$ cat config.mk
export PLATFORM = asap7
export DESIGN_NAME = branch_resolve_unit
export DESIGN_NICKNAME = d
export VERILOG_FILES = /design/src/rtl/branch_resolve_unit.sv
export SDC_FILE = /design/constraint.sdc
export NUM_CORES = 1
export LEC_CHECK = 0
export ABC_CLOCK_PERIOD_IN_PS = 299
export BUFFER_PORTS_ARGS = -buffer_cell BUFx2_ASAP7_75t_R
export CAP_MARGIN = 20
export CORE_ASPECT_RATIO = 0.5
export CORE_MARGIN = 1
export CORE_UTILIZATION = 30
export CORNER = BC
export DETAILED_ROUTE_END_ITERATION = 6
export HOLD_SLACK_MARGIN = 10.0
export PLACE_DENSITY = 0.49
export SETUP_SLACK_MARGIN = 5.0
export SKIP_CTS_REPAIR_TIMING = 1
export SLEW_MARGIN = 20
export SYNTH_ARGS = -nofsm -noshare
export SYNTH_HDL_FRONTEND = slang
export SYNTH_SLANG_ARGS = --single-unit
$ cat constraint.sdc
# times in ps, capacitances in fF
create_clock -name clk -period 299 [get_ports clk]
set_input_delay 59.8 -clock clk [delete_from_list [all_inputs] [get_ports clk]]
set_output_delay 59.8 -clock clk [all_outputs]
set_load 1 [all_outputs]
$ cat src/rtl/branch_resolve_unit.sv
// branch_resolve_unit
//   Resolves B-type / JAL outcomes forwarded from the branch hazard stage,
//   computes the target (pc + imm, wrapping), and on an aligned taken branch
//   issues a redirect to fetch followed by a flush window. Prediction is
//   static not-taken, so every taken branch counts as a mispredict.
// Ports
//   clk, reset           clock (rising edge), async active-low reset
//   br_valid             opcode/funct3/flags/pc/imm valid this cycle
//   opcode, funct3       instruction fields
//   V, C, N, Z, L        compare flags (L = unsigned less-than)
//   pc, imm              branch PC and sign-extended offset
//   redirect_ready       fetch accepts redirect
//   redirect_valid/pc    redirect request and target
//   flush                kill younger instructions in IF/ID
//   busy                 unit cannot accept br_valid
//   resolved/taken       1-cycle evaluation pulse and its outcome
//   misalign             1-cycle pulse: taken target not word aligned
//   cnt_branches/taken   saturating statistics
module branch_resolve_unit #(
  parameter int XLEN         = 32,
  parameter int FLUSH_CYCLES = 2,
  parameter int CNT_W        = 16
) (
  input  logic             clk,
  input  logic             reset,
  input  logic             br_valid,
  input  logic [6:0]       opcode,
  input  logic [2:0]       funct3,
  input  logic             V,
  input  logic             C,
  input  logic             N,
  input  logic             Z,
  input  logic             L,
  input  logic [XLEN-1:0]  pc,
  input  logic [XLEN-1:0]  imm,
  input  logic             redirect_ready,
  output logic             redirect_valid,
  output logic [XLEN-1:0]  redirect_pc,
  output logic             flush,
  output logic             busy,
  output logic             resolved,
  output logic             taken,
  output logic             misalign,
  output logic [CNT_W-1:0] cnt_branches,
  output logic [CNT_W-1:0] cnt_taken
);

  localparam logic [6:0] OP_BRANCH = 7'b1100011;
  localparam logic [6:0] OP_JAL    = 7'b1101111;
  localparam int         FCW       = (FLUSH_CYCLES > 1) ? $clog2(FLUSH_CYCLES) : 1;

  typedef enum logic [1:0] {IDLE, REDIRECT, FLUSH} state_t;

  typedef struct packed {
    logic            hit;   // valid branch/JAL presented
    logic            take;
    logic            mis;   // taken target not word aligned
    logic [XLEN-1:0] tgt;
  } dec_t;

  state_t   state;
  logic [FCW-1:0] fcnt;
  dec_t     dec;
  logic     cond;

  // Carry flag is forwarded but no RV32 branch condition needs it.
  logic unused_c;
  assign unused_c = C;

  always_comb begin
    cond = 1'b0;
    unique case (funct3)
      3'b000:  cond = Z;
      3'b001:  cond = ~Z;
      3'b100:  cond = N ^ V;
      3'b101:  cond = ~(N ^ V);
      3'b110:  cond = L;
      3'b111:  cond = ~L;
      default: cond = 1'b0;   // 010/011 are not branch conditions
    endcase
    dec      = '0;
    dec.tgt  = pc + imm;      // wraps modulo 2^XLEN
    dec.hit  = br_valid & ((opcode == OP_BRANCH) | (opcode == OP_JAL));
    dec.take = (opcode == OP_JAL) ? 1'b1 : cond;
    dec.mis  = dec.take & (dec.tgt[1:0] != 2'b00);
  end

  always_ff @(posedge clk or negedge reset) begin
    if (!reset) begin
      state          <= IDLE;
      fcnt           <= '0;
      redirect_valid <= 1'b0;
      redirect_pc    <= '0;
      flush          <= 1'b0;
      busy           <= 1'b0;
      resolved       <= 1'b0;
      taken          <= 1'b0;
      misalign       <= 1'b0;
      cnt_branches   <= '0;
      cnt_taken      <= '0;
    end else begin
      resolved <= 1'b0;
      taken    <= 1'b0;
      misalign <= 1'b0;
      unique case (state)
        IDLE: begin
          if (dec.hit) begin
            resolved <= 1'b1;
            taken    <= dec.take;
            if (cnt_branches != '1) cnt_branches <= cnt_branches + 1'b1;
            if (dec.take && cnt_taken != '1) cnt_taken <= cnt_taken + 1'b1;
            if (dec.take) begin
              if (dec.mis) begin
                misalign <= 1'b1;   // report only, fetch is not redirected
              end else begin
                state          <= REDIRECT;
                redirect_valid <= 1'b1;
                redirect_pc    <= dec.tgt;
                flush          <= 1'b1;
                busy           <= 1'b1;
              end
            end
          end
        end
        REDIRECT: begin
          if (redirect_ready) begin
            state          <= FLUSH;
            redirect_valid <= 1'b0;
            fcnt           <= FCW'(FLUSH_CYCLES - 1);
          end
        end
        FLUSH: begin
          if (fcnt == '0) begin
            state <= IDLE;
            flush <= 1'b0;
            busy  <= 1'b0;
          end else begin
            fcnt <= fcnt - 1'b1;
          end
        end
        default: begin
          state          <= IDLE;
          redirect_valid <= 1'b0;
          flush          <= 1'b0;
          busy           <= 1'b0;
        end
      endcase
    end
  end

endmodule

==> out/results.ini, run 1 <==
[power]
p_sw_frac = 0.3239
power.density_nw_per_um2 = 9618
power_frac_clock = 0.342
seqPwrFrac = 0.308
ir_drop_uv = 3086
p_leak_uw = 0.06820
switchingPower_uw = 328.6
comb_power_share = 0.350
total_power_uw = 1015
p_int_uw = 685.8

[finish]
post-route-util = 0.3703
nNetsFinal = 960
antenna_cells = 0
final_cell_mix = BUFx2 (152), INVx1 (85), AND2x2 (79)
fin_area_sq_um = 105.5
final_common_cell = BUFx2
synthToLayoutAreaGrowth_pct = 22.03
drive_gt1_frac = 0.4835

[setup_path]
r2r_end = cnt_taken[9]$_DFFE_PN0P_
crit_path_frequent_cell = OR4x1
cp-startpoint = cnt_taken[0]$_DFFE_PN0P_
r2r_cells = 7
critPathCaptureType = flop
crit_type = flop to flop
r2r_slack_ps = 32
slowest_stage = DFFASRHQNx1
timing.rr.start = cnt_taken[0]$_DFFE_PN0P_
critPathLaunchType = flop
worstPathRequired_ps = 326
arrival_ps = 295
crit_chain = OR4x1 > OR5x1 > OR4x1 > OA211x2 > NAND2x1 > OR3x1 > XNOR2x2
slowest_delay_ps = 51
path_max_fanout = 7

[global_routing]
gr-usage-all-layers = 0.06761
gr-total-overflow = 0
grt_pass1_vias = 6377
grt_start_max_net_pins = 73
grt_pass1_wl_microns = 3138

[job]
drv_cap = 0

[yosys]
synthDominantCellAreaShare = 0.3157
ys_warn_count = 1
avgSynthCellArea_sq_um = 0.1332
ys_ff_latch = 72
synth.top_cells.by_area = DFFASRHQNx1 (32%), XOR2x2 (8.2%), AND2x2 (8.0%)
netlist_instances = 649
synth_seq_area_share = 0.3157
synth-async-reset-ratio = 1.000
synth_area_sq_um = 86.45
synth_top_flop_cell = DFFASRHQNx1
yosys.area.top_type = DFFASRHQNx1
synth_cell_types = 38

[floorplan]
die_x_microns = 26.01
coreArea_sq_um = 284.8
io_pins = 153
die_h_microns = 14.00
num_rows = 44
dieArea_sq_um = 364.2
initial_core_util = 0.3035

[clock_tree]
cts_buffers = 9
clk_path_buf_depth = 2
clock_latency_ps = 41
cts-root-buf = BUFx8
clkTransAtPathRegs_ps = 13
cts.sinks = 72
htreeDepth = 3
tritoncts = done

[place]
port-buffer-count = 151
place.gp.congestion = 0.5585
postPlaceCellArea_sq_um = 102.9
dp_hpwl_microns = 1684

[detailed_routing]
routed-via-count = 6690
wl_microns = 2034
wl_per_cell_microns = 2.099
final_antenna_net_count = 0
via_per_inst = 6.904
first_iter_violations = 149
drc_errors = 0
dr.pass1.iters = 4

[sta]
hold_viol = 0
tightest_slew_ps = 140.4
whs_ps = 30.42
rsz0062_at_grt = no
final-setup-viol-count = 0
drv_slew = 0
finalCritPeriodShare = 0.8944
slew_headroom = 0.5612
fin_crit_ps = 267.4
max_freq_mhz = 3739
fin_tns_setup_ps = 0
fin_skew_ps = 2.536

[hold_path]
min_path_type = input port to asynchronous set/reset pin

[status]
status = complete, no violations

==> cell type report <==
type                            instances  area (sq um)
Tie cell                               72         3.149
Clock buffer                           13         2.289
Tap cell                               88         2.566
Clock inverter                          3        0.2624
Multi-Input combinational cell        477         54.30
Inverter                               86         3.776
Sequential cell                        72         27.29
Timing Repair Buffer                  158         11.85
Fill cell                            1465         179.3
==> state kept, by name, indices dropped and copies added, names as in the netlist <==
register and flops:
redirect_valid 1, taken 1, cnt_branches 16, resolved 1, state 2, busy 1, redirect_pc 32, cnt_taken 16
misalign 1, fcnt 1
==> synth_stat cells (all sizes together), types with 17 or more instances <==
cell / number
INV: 86
XOR2: 44
AND2: 79
AND4: 17
AO21: 53
NAND2: 33
DFFASRHQN: 72
MAJ: 25
AND3: 26
OR2: 19
OA21: 31
XNOR2: 29
==> power groups by stage <==
stage / logic (uW) / clock network (uW) / registers [uW]
floorplan: 263 / 0 / 316
global placement: 356 / 0 / 318
detailed placement: 357 / 0 / 319
CTS: 358 / 356 / 312
global route: 373 / 366 / 313
finish: 355 / 347 / 312
==> cell families (layout without fill, tap and decap cells) <==
| logic type | after synthesis | count (layout) | synth area share |
|---|---|---|---|
| flip-flops | 72 | 72 | 0.3157 |
| adder cells (fa/ha/maj) | 26 | 26 | 0.04031 |
| buffers and inverters | 99 | 260 | 0.05566 |
| other | 1 | 72 | 0.0005060 |
| AO/OA/AOI/OAI | 148 | 148 | 0.2021 |
| AND/OR/NAND/NOR | 230 | 230 | 0.2500 |
| XOR/XNOR | 73 | 73 | 0.1358 |
==> worst max-delay path, delay by kind of cell (launching register included) <==
family,cells,cell delay [ps]
flip-flops,1,51
AND/OR/NAND/NOR,5,141
AO/OA/AOI/OAI,1,38
XOR/XNOR,1,21
==> worst max-delay path by stage <==
stage / end / slack (ps) / depth (start not counted)
after floorplan: cnt_branches[10]$_DFFE_PN0P_ / 42 / 7
after detailed placement: redirect_pc[19]$_DFFE_PN0P_ / 18 / 9
after global placement: redirect_pc[19]$_DFFE_PN0P_ / 22 / 9
final: cnt_taken[9]$_DFFE_PN0P_ / 32 / 7
after global routing: cnt_taken[12]$_DFFE_PN0P_ / 23 / 7
after CTS: cnt_taken[12]$_DFFE_PN0P_ / 30 / 7
==> routing by layer <==
layer	wire length [microns]	GRT usage	vias up
M7	0	0	-
M6	0	0	0
M5	136	0.02717	0
M4	95	0.01761	142
M3	916	0.1285	283
M2	885	0.1574	3658
M1	-	-	2607
==> metrics by stage <==
| stage | setup slack [ps] | instances |
|---|---|---|
| after floorplan | 41.85 | 720 |
| after CTS | 29.68 | 969 |
| after detailed placement | 18.47 | 953 |
| after global placement | 21.64 | 953 |
| after global routing | 23.03 | 969 |
| final | 31.58 | 969 |
(Power assumes the default switching activity.)
==> run 2, diff against run 1 <==
--- a/config.mk
+++ b/config.mk
@@ -8,13 +8,15 @@
 export ABC_CLOCK_PERIOD_IN_PS = 299
 export BUFFER_PORTS_ARGS = -buffer_cell BUFx2_ASAP7_75t_R
 export CAP_MARGIN = 20
+export CELL_PAD_IN_SITES_DETAIL_PLACEMENT = 1
+export CELL_PAD_IN_SITES_GLOBAL_PLACEMENT = 1
 export CORE_ASPECT_RATIO = 0.5
 export CORE_MARGIN = 1
 export CORE_UTILIZATION = 30
 export CORNER = BC
 export DETAILED_ROUTE_END_ITERATION = 6
 export HOLD_SLACK_MARGIN = 10.0
-export PLACE_DENSITY = 0.49
+export PLACE_DENSITY = 0.59
 export SETUP_SLACK_MARGIN = 5.0
 export SKIP_CTS_REPAIR_TIMING = 1
 export SLEW_MARGIN = 20
==> run 2 against run 1 <==
Combinational power about the same; count of clock-buffer cells in the layout decreased by 2; critical path depth unchanged; sequential share of layout area increased by 0.050 points; critical endpoint is now cnt_taken[12]$_DFFE_PN0P_.
==> out/results.ini, run 2 (synthesis results as in run 1) <==
[power]
ir_drop_uv = 3898  ; was 3086 uV
switchingPower_uw = 329.3  ; was 328.6 uW
comb_power_share = 0.360  ; was 0.350
power_frac_clock = 0.325  ; was 0.342
seqPwrFrac = 0.315  ; was 0.308
p_int_uw = 661.0  ; was 685.8 uW
power.density_nw_per_um2 = 9408  ; was 9618 nW/um^2
p_sw_frac = 0.3325  ; was 0.3239
p_leak_uw = 0.06798  ; was 0.06820 uW

[global_routing]
gr-usage-all-layers = 0.07054  ; was 0.06761
grt_start_max_net_pins = 39  ; was 73
grt_pass1_wl_microns = 3292  ; was 3138 microns
grt_pass1_vias = 6622  ; was 6377
gr-total-overflow = 0  ; unchanged

[sta]
fin_crit_ps = 267.1  ; was 267.4 ps
tightest_slew_ps = 145.0  ; was 140.4 ps
max_freq_mhz = 3744  ; was 3739 MHz
whs_ps = 37.62  ; was 30.42 ps
drv_slew = 0  ; unchanged
fin_skew_ps = 2.459  ; was 2.536 ps
final-setup-viol-count = 0  ; unchanged
finalCritPeriodShare = 0.8934  ; was 0.8944
hold_viol = 0  ; unchanged
rsz0062_at_grt = no  ; unchanged
slew_headroom = 0.5469  ; was 0.5612
setup_slack_ps = 31.88  ; was 31.58 ps
fin_tns_setup_ps = 0  ; unchanged

[floorplan]
num_rows = 44  ; unchanged
initial_core_util = 0.3035  ; unchanged
dieArea_sq_um = 364.2  ; unchanged
coreArea_sq_um = 284.8  ; unchanged
die_x_microns = 26.01  ; unchanged
die_h_microns = 14.00  ; unchanged
io_pins = 153  ; unchanged

[setup_path]
crit_path_frequent_cell = OR4x1  ; unchanged
critPathCaptureType = flop  ; unchanged
crit_type = flop to flop  ; unchanged
r2r_end = cnt_taken[12]$_DFFE_PN0P_  ; was cnt_taken[9]$_DFFE_PN0P_
critPathLaunchType = flop  ; unchanged
r2r_slack_ps = 32  ; about the same
timing.rr.start = cnt_taken[0]$_DFFE_PN0P_  ; unchanged
path_max_fanout = 7  ; unchanged
slowest_stage = DFFASRHQNx1  ; unchanged
r2r_cells = 7  ; unchanged
crit_chain = OR4x1 > OR5x1 > OR4x1 > OA211x2 > AND5x1 > AND3x2 > XNOR2x1  ; was OR4x1 > OR5x1 > OR4x1 > OA211x2 > NAND2x1 > OR3x1 > XNOR2x2
slowest_delay_ps = 51  ; about the same
arrival_ps = 293  ; was 295 ps
worstPathRequired_ps = 325  ; was 326 ps

[detailed_routing]
dr.pass1.iters = 4  ; unchanged
first_iter_violations = 119  ; was 149
final_antenna_net_count = 0  ; unchanged
wl_microns = 2130  ; was 2034 microns
routed-via-count = 6722  ; was 6690
drc_errors = 0  ; unchanged
via_per_inst = 6.937  ; was 6.904
wl_per_cell_microns = 2.198  ; was 2.099 microns

[finish]
final_common_cell = BUFx2  ; unchanged
final_cell_mix = BUFx2 (151), INVx1 (85), AND2x2 (79)  ; was BUFx2 (152), INVx1 (85), AND2x2 (79)
drive_gt1_frac = 0.4835  ; unchanged
largest_reg_flops = 32  ; unchanged
nNetsFinal = 961  ; was 960
regMostFlops = redirect_pc  ; unchanged
fill_cells = 1748  ; was 1465
antenna_cells = 0  ; unchanged
synthToLayoutAreaGrowth_pct = 21.79  ; was 22.03%
largestRegisters = redirect_pc x32, cnt_branches x16, cnt_taken x16  ; unchanged

[clock_tree]
clock_latency_ps = 40  ; was 41 ps
cts.sinks = 72  ; unchanged
htreeDepth = 3  ; unchanged
clk_path_buf_depth = 2  ; unchanged
tritoncts = done  ; unchanged
clkTransAtPathRegs_ps = 12  ; was 13 ps
cts-root-buf = BUFx8  ; unchanged
cts_buffers = 9  ; unchanged

[status]
status = complete, no violations  ; unchanged

[place]
port-buffer-count = 151  ; unchanged
pre_cts_slack_ps = 18.08  ; was 18.47 ps
place.gp.congestion = 0.5668  ; was 0.5585
dp_hpwl_microns = 1798  ; was 1684 microns

[hold_path]
min_delay_path_depth = 3
hold_end = state[0]$_DFFE_PN0P_
hp-start = redirect_ready
min_path_type = input port to flop  ; was input port to asynchronous set/reset pin

[job]
drv_cap = 0  ; unchanged

==> run 2: worst max-delay path by stage <==
| stage | slack, ps | start | end |
|---|---|---|---|
| 2_1_floorplan | 42 | cnt_branches[7]$_DFFE_PN0P_ | cnt_branches[10]$_DFFE_PN0P_ |
| 3_3_place_gp | 20 | imm[0] | redirect_pc[18]$_DFFE_PN0P_ |
| 3_5_place_dp | 18 | imm[0] | redirect_pc[18]$_DFFE_PN0P_ |
| 4_1_cts | 29 | cnt_taken[0]$_DFFE_PN0P_ | cnt_taken[12]$_DFFE_PN0P_ |
| 5_1_grt | 20 | cnt_taken[0]$_DFFE_PN0P_ | cnt_taken[12]$_DFFE_PN0P_ |
| 6_report | 32 | cnt_taken[0]$_DFFE_PN0P_ | cnt_taken[12]$_DFFE_PN0P_ |
==> run 2: final cells by class <==
type	count	area [sq um]	share of cell area
clock buffer	11	1.983	0.01883
clock inverter	4	0.3353	0.003185
inverter	86	3.776	0.03587
multi-input combinational	477	54.30	0.5157
sequential	72	27.29	0.2592
tap	88	2.566	0.02437
tie	72	3.149	0.02991
timing repair buffer	159	11.88	0.1129
==> run 2: power groups by stage <==
stage / clock network, uW / logic (uW) / registers [uW]
floorplan: 0 / 263 / 316
global placement: 0 / 357 / 319
detailed placement: 0 / 359 / 319
CTS: 330 / 359 / 312
global route: 339 / 375 / 313
finish: 322 / 357 / 312
==> run 2: stage by stage <==
| step | total power [uW] | instances | instance area (sq um) | utilization |
|---|---|---|---|---|
| final | 990.4 | 969 | 105.3 | 0.3696 |
| after CTS | 1002 | 969 | 105.3 | 0.3696 |
| after detailed placement | 677.5 | 954 | 103.0 | 0.3615 |
| after global routing | 1027 | 969 | 105.3 | 0.3696 |
| after floorplan | 579.0 | 720 | 89.55 | - |
| after global placement | 675.3 | 954 | 103.0 | 0.3615 |
==> run 2: metal layers <==
layer  GRT usage  wire length, microns
M2        0.1631                   914
M3        0.1389                   986
M4       0.01825                   106
M5       0.02330                   123
M6             0                     0
M7             0                     0
==> run 2: critical path, delay by kind of cell, from the launching register on <==
kind | cells | cell delay (ps)
flops | 1 | 51
xor+xnor | 1 | 9
compound gates | 1 | 38
simple gates | 5 | 152
==> run 3, diff against run 2 <==
--- a/config.mk
+++ b/config.mk
@@ -5,6 +5,7 @@
 export SDC_FILE = /design/constraint.sdc
 export NUM_CORES = 1
 export LEC_CHECK = 0
+export ABC_AREA = 1
 export ABC_CLOCK_PERIOD_IN_PS = 299
 export BUFFER_PORTS_ARGS = -buffer_cell BUFx2_ASAP7_75t_R
 export CAP_MARGIN = 20
@@ -12,11 +13,11 @@
 export CELL_PAD_IN_SITES_GLOBAL_PLACEMENT = 1
 export CORE_ASPECT_RATIO = 0.5
 export CORE_MARGIN = 1
-export CORE_UTILIZATION = 30
+export CORE_UTILIZATION = 45
 export CORNER = BC
 export DETAILED_ROUTE_END_ITERATION = 6
 export HOLD_SLACK_MARGIN = 10.0
-export PLACE_DENSITY = 0.59
+export PLACE_DENSITY = 0.82
 export SETUP_SLACK_MARGIN = 5.0
 export SKIP_CTS_REPAIR_TIMING = 1
 export SLEW_MARGIN = 20
==> run 3 against run 2 <==
Sequential share of layout area down 4.3 points; synthesized cell count up 37%; via count up 16%; critical path depth up 3; clock power up 19%; core utilization up 17 points; die area down 15%; power up 11%; wire length up 9.0%; critical path type unchanged; largest cell class unchanged; largest power group unchanged.
==> out/results.ini, run 3 <==
[status]
status = complete, no violations  ; unchanged

[detailed_routing]
dr.pass1.iters = 4  ; unchanged
via_per_inst = 6.550  ; was 6.937
routed-wl-m3_microns = 1154  ; was 986 microns
wl_microns = 2321  ; was 2130 microns
first_iter_violations = 118  ; was 119
routed-via-count = 7827  ; was 6722
wl_per_cell_microns = 1.942  ; was 2.198 microns
final_antenna_net_count = 0  ; unchanged
wl_m4_microns = 156  ; was 106 microns
drc_errors = 0  ; unchanged
wl_m2_microns = 910  ; was 914 microns

[yosys]
synth_comb_area_leader = simple AND/OR/NAND/NOR gates  ; unchanged
avgSynthCellArea_sq_um = 0.1213  ; was 0.1332 sq um
synthAdderAreaFrac = 0.003121  ; was 0.04031
synth_seq_area_share = 0.2540  ; was 0.3157
synth_compound_area_frac = 0.2273  ; was 0.2021
synth.top_cells.by_area = DFFASRHQNx1 (25%), NAND2x1 (11%), XOR2x2 (10%)  ; was DFFASRHQNx1 (32%), XOR2x2 (8.2%), AND2x2 (8.0%)
netlist_instances = 886  ; was 649
ys_warn_count = 1  ; unchanged
synth.most_common_cell = INVx1  ; unchanged
synth_xor_area_frac = 0.1464  ; was 0.1358
synth_area_sq_um = 107.4  ; was 86.45 sq um
synth_top_flop_cell = DFFASRHQNx1  ; unchanged
synthTopCellsByCount = INVx1 (142), NAND2x1 (130), NOR2x1 (126)  ; was INVx1 (85), AND2x2 (79), DFFASRHQNx1 (72)
ys_ff_latch = 72  ; unchanged
yosys.area.top_type = DFFASRHQNx1  ; unchanged
synth-async-reset-ratio = 1.000  ; unchanged
synthDominantCellAreaShare = 0.2540  ; was 0.3157
synth_cell_types = 36  ; was 38
synthSimpleGateAreaFrac = 0.2939  ; was 0.2500

[setup_path]
worstPathRequired_ps = 325  ; about the same
slowest_stage = DFFASRHQNx1  ; unchanged
arrival_ps = 265  ; was 293 ps
crit_chain = INVx4 > NAND2x2 > NOR2x2 > NAND3x2 > NOR3x2 > NAND3x2 > NOR2x2 > AOI21x1 > INVx4 > OAI21x1  ; was OR4x1 > OR5x1 > OR4x1 > OA211x2 > AND5x1 > AND3x2 > XNOR2x1
crit_type = flop to flop  ; unchanged
critPathLaunchType = flop  ; unchanged
r2r_end = cnt_taken[11]$_DFFE_PN0P_  ; was cnt_taken[12]$_DFFE_PN0P_
r2r_slack_ps = 60  ; was 32 ps
slowest_delay_ps = 51  ; about the same
path_max_fanout = 7  ; unchanged
critPathTopFamily = simple AND/OR/NAND/NOR gates  ; unchanged
critPathCaptureType = flop  ; unchanged
crit_buf_inv = 2  ; was 0
r2r_cells = 10  ; was 7
timing.rr.start = cnt_taken[0]$_DFFE_PN0P_  ; unchanged

[sta]
tightest_slew_ps = 111.8  ; was 145.0 ps
final-setup-viol-count = 0  ; unchanged
drv_slew = 0  ; unchanged
hold_viol = 0  ; unchanged
rsz0062_at_grt = no  ; unchanged
fin_tns_setup_ps = 0  ; unchanged
fin_crit_ps = 238.7  ; was 267.1 ps
finalCritPeriodShare = 0.7985  ; was 0.8934
fin_skew_ps = 2.375  ; was 2.459 ps
setup_slack_ps = 60.25  ; was 31.88 ps
max_freq_mhz = 4189  ; was 3744 MHz
slew_headroom = 0.6505  ; was 0.5469

[clock_tree]
htreeDepth = 3  ; unchanged
clock_latency_ps = 40  ; about the same
cts_buffers = 9  ; unchanged
clk_path_buf_depth = 2  ; unchanged
cts.sinks = 72  ; unchanged
clkTransAtPathRegs_ps = 12  ; about the same
cts-root-buf = BUFx8  ; unchanged
tritoncts = done  ; unchanged

[place]
place.gp.congestion = 0.5683  ; was 0.5668
port-buffer-count = 151  ; unchanged
dp_hpwl_microns = 2043  ; was 1798 microns
postPlaceCellArea_sq_um = 123.3  ; was 103.0 sq um
pre_cts_slack_ps = 32.65  ; was 18.08 ps
place_inst = 1180  ; was 954

[finish]
layout.cells.non_filler = 1195  ; was 969
regMostFlops = redirect_pc  ; unchanged
largestRegisters = redirect_pc x32, cnt_branches x16, cnt_taken x16  ; unchanged
final_cell_mix = BUFx2 (151), INVx1 (142), NAND2x1 (130)  ; was BUFx2 (151), INVx1 (85), AND2x2 (79)
multiInputGateArea_sq_um = 72.07  ; was 54.30 sq um
final_common_cell = BUFx2  ; unchanged
fill_cells = 1804  ; was 1748
drive_gt1_frac = 0.2978  ; was 0.4835
synthToLayoutAreaGrowth_pct = 17.45  ; was 21.79%
largest_reg_flops = 32  ; unchanged
regArea_sq_um = 27.29  ; unchanged
antenna_cells = 0  ; unchanged
fin_area_sq_um = 126.2  ; was 105.3 sq um
nNetsFinal = 1195  ; was 961

[global_routing]
grt_pass1_vias = 8006  ; was 6622
grt_pass1_wl_microns = 3760  ; was 3292 microns
gr-total-overflow = 0  ; unchanged
gr-usage-all-layers = 0.09408  ; was 0.07054
grt_start_max_net_pins = 73  ; was 39

[power]
power.density_nw_per_um2 = 8744  ; was 9408 nW/um^2
p_leak_uw = 0.07718  ; was 0.06798 uW
ir_drop_uv = 4775  ; was 3898 uV

[floorplan]
io_pins = 153  ; unchanged
coreArea_sq_um = 235.6  ; was 284.8 sq um
initial_core_util = 0.4560  ; was 0.3035
die_h_microns = 12.93  ; was 14.00 microns
die_x_microns = 23.85  ; was 26.01 microns
dieArea_sq_um = 308.3  ; was 364.2 sq um
num_rows = 40  ; was 44

[hold_path]
min_path_type = input port to asynchronous set/reset pin  ; was input port to flop

[job]
drv_cap = 0  ; unchanged

run 3: final cells by class:
type,count,area share
tap,80,0.01849
inverter,153,0.05511
tie,72,0.02496
clock buffer,15,0.02265
sequential,72,0.2163
multi-input combinational,648,0.5711
timing repair buffer,155,0.09139
run 3: cells by family after synthesis:
logic type | after synthesis
XOR/XNOR | 98
AND/OR/NAND/NOR | 326
flip-flops | 72
adder cells (fa/ha/maj) | 2
AO/OA/AOI/OAI | 222
other | 1
buffers and inverters | 165
run 3: worst reg2reg max path, stage delays in order, from the launching register on:
cell and delay [ps]:
DFFASRHQNx1 51, INVx4 10, NAND2x2 13, NOR2x2 14, NAND3x2 19, NOR3x2 21
NAND3x2 23, NOR2x2 18, AOI21x1 23, INVx4 17, OAI21x1 14
run 3: power breakdown:
part / leakage, uW / switching [uW] / internal (uW) / total (uW)
combinational: 0.0663 / 253 / 180 / 434
clock: 0.00259 / 129 / 255 / 384
sequential: 0.00825 / 9.34 / 276 / 286
total: 0.0772 / 392 / 712 / 1100
run 3: how the worst max path moves through the flow:
| stage | to | depth (start not counted) | start | slack (ps) |
|---|---|---|---|---|
| global route | cnt_taken[4]$_DFFE_PN0P_ | 10 | cnt_taken[0]$_DFFE_PN0P_ | 50 |
| finish | cnt_taken[11]$_DFFE_PN0P_ | 10 | cnt_taken[0]$_DFFE_PN0P_ | 60 |
| global placement | redirect_pc[29]$_DFFE_PN0P_ | 9 | V | 35 |
| CTS | cnt_taken[4]$_DFFE_PN0P_ | 10 | cnt_taken[0]$_DFFE_PN0P_ | 60 |
| floorplan | redirect_pc[4]$_DFFE_PN0P_ | 9 | pc[0] | 64 |
| detailed placement | redirect_pc[30]$_DFFE_PN0P_ | 9 | V | 33 |
run 3: metrics by stage:
step | util | total power [uW] | hold slack, ps
2_1_floorplan | - | 622.4 | 36.87
3_3_place_gp | 0.5235 | 721.5 | 38.22
3_5_place_dp | 0.5235 | 726.8 | 38.60
4_1_cts | 0.5356 | 1110 | 36.99
5_1_grt | 0.5356 | 1141 | 31.28
6_report | 0.5356 | 1103 | 36.79
run 3: layer usage:
layer	GRT usage	share of wire	vias to the layer above
M4	0.02023	0.067	121
M1	-	-	3126
M5	0.02581	0.042	0
M2	0.2173	0.39	4254
M3	0.1947	0.50	326
M6	0	0	0
M7	0	0	-
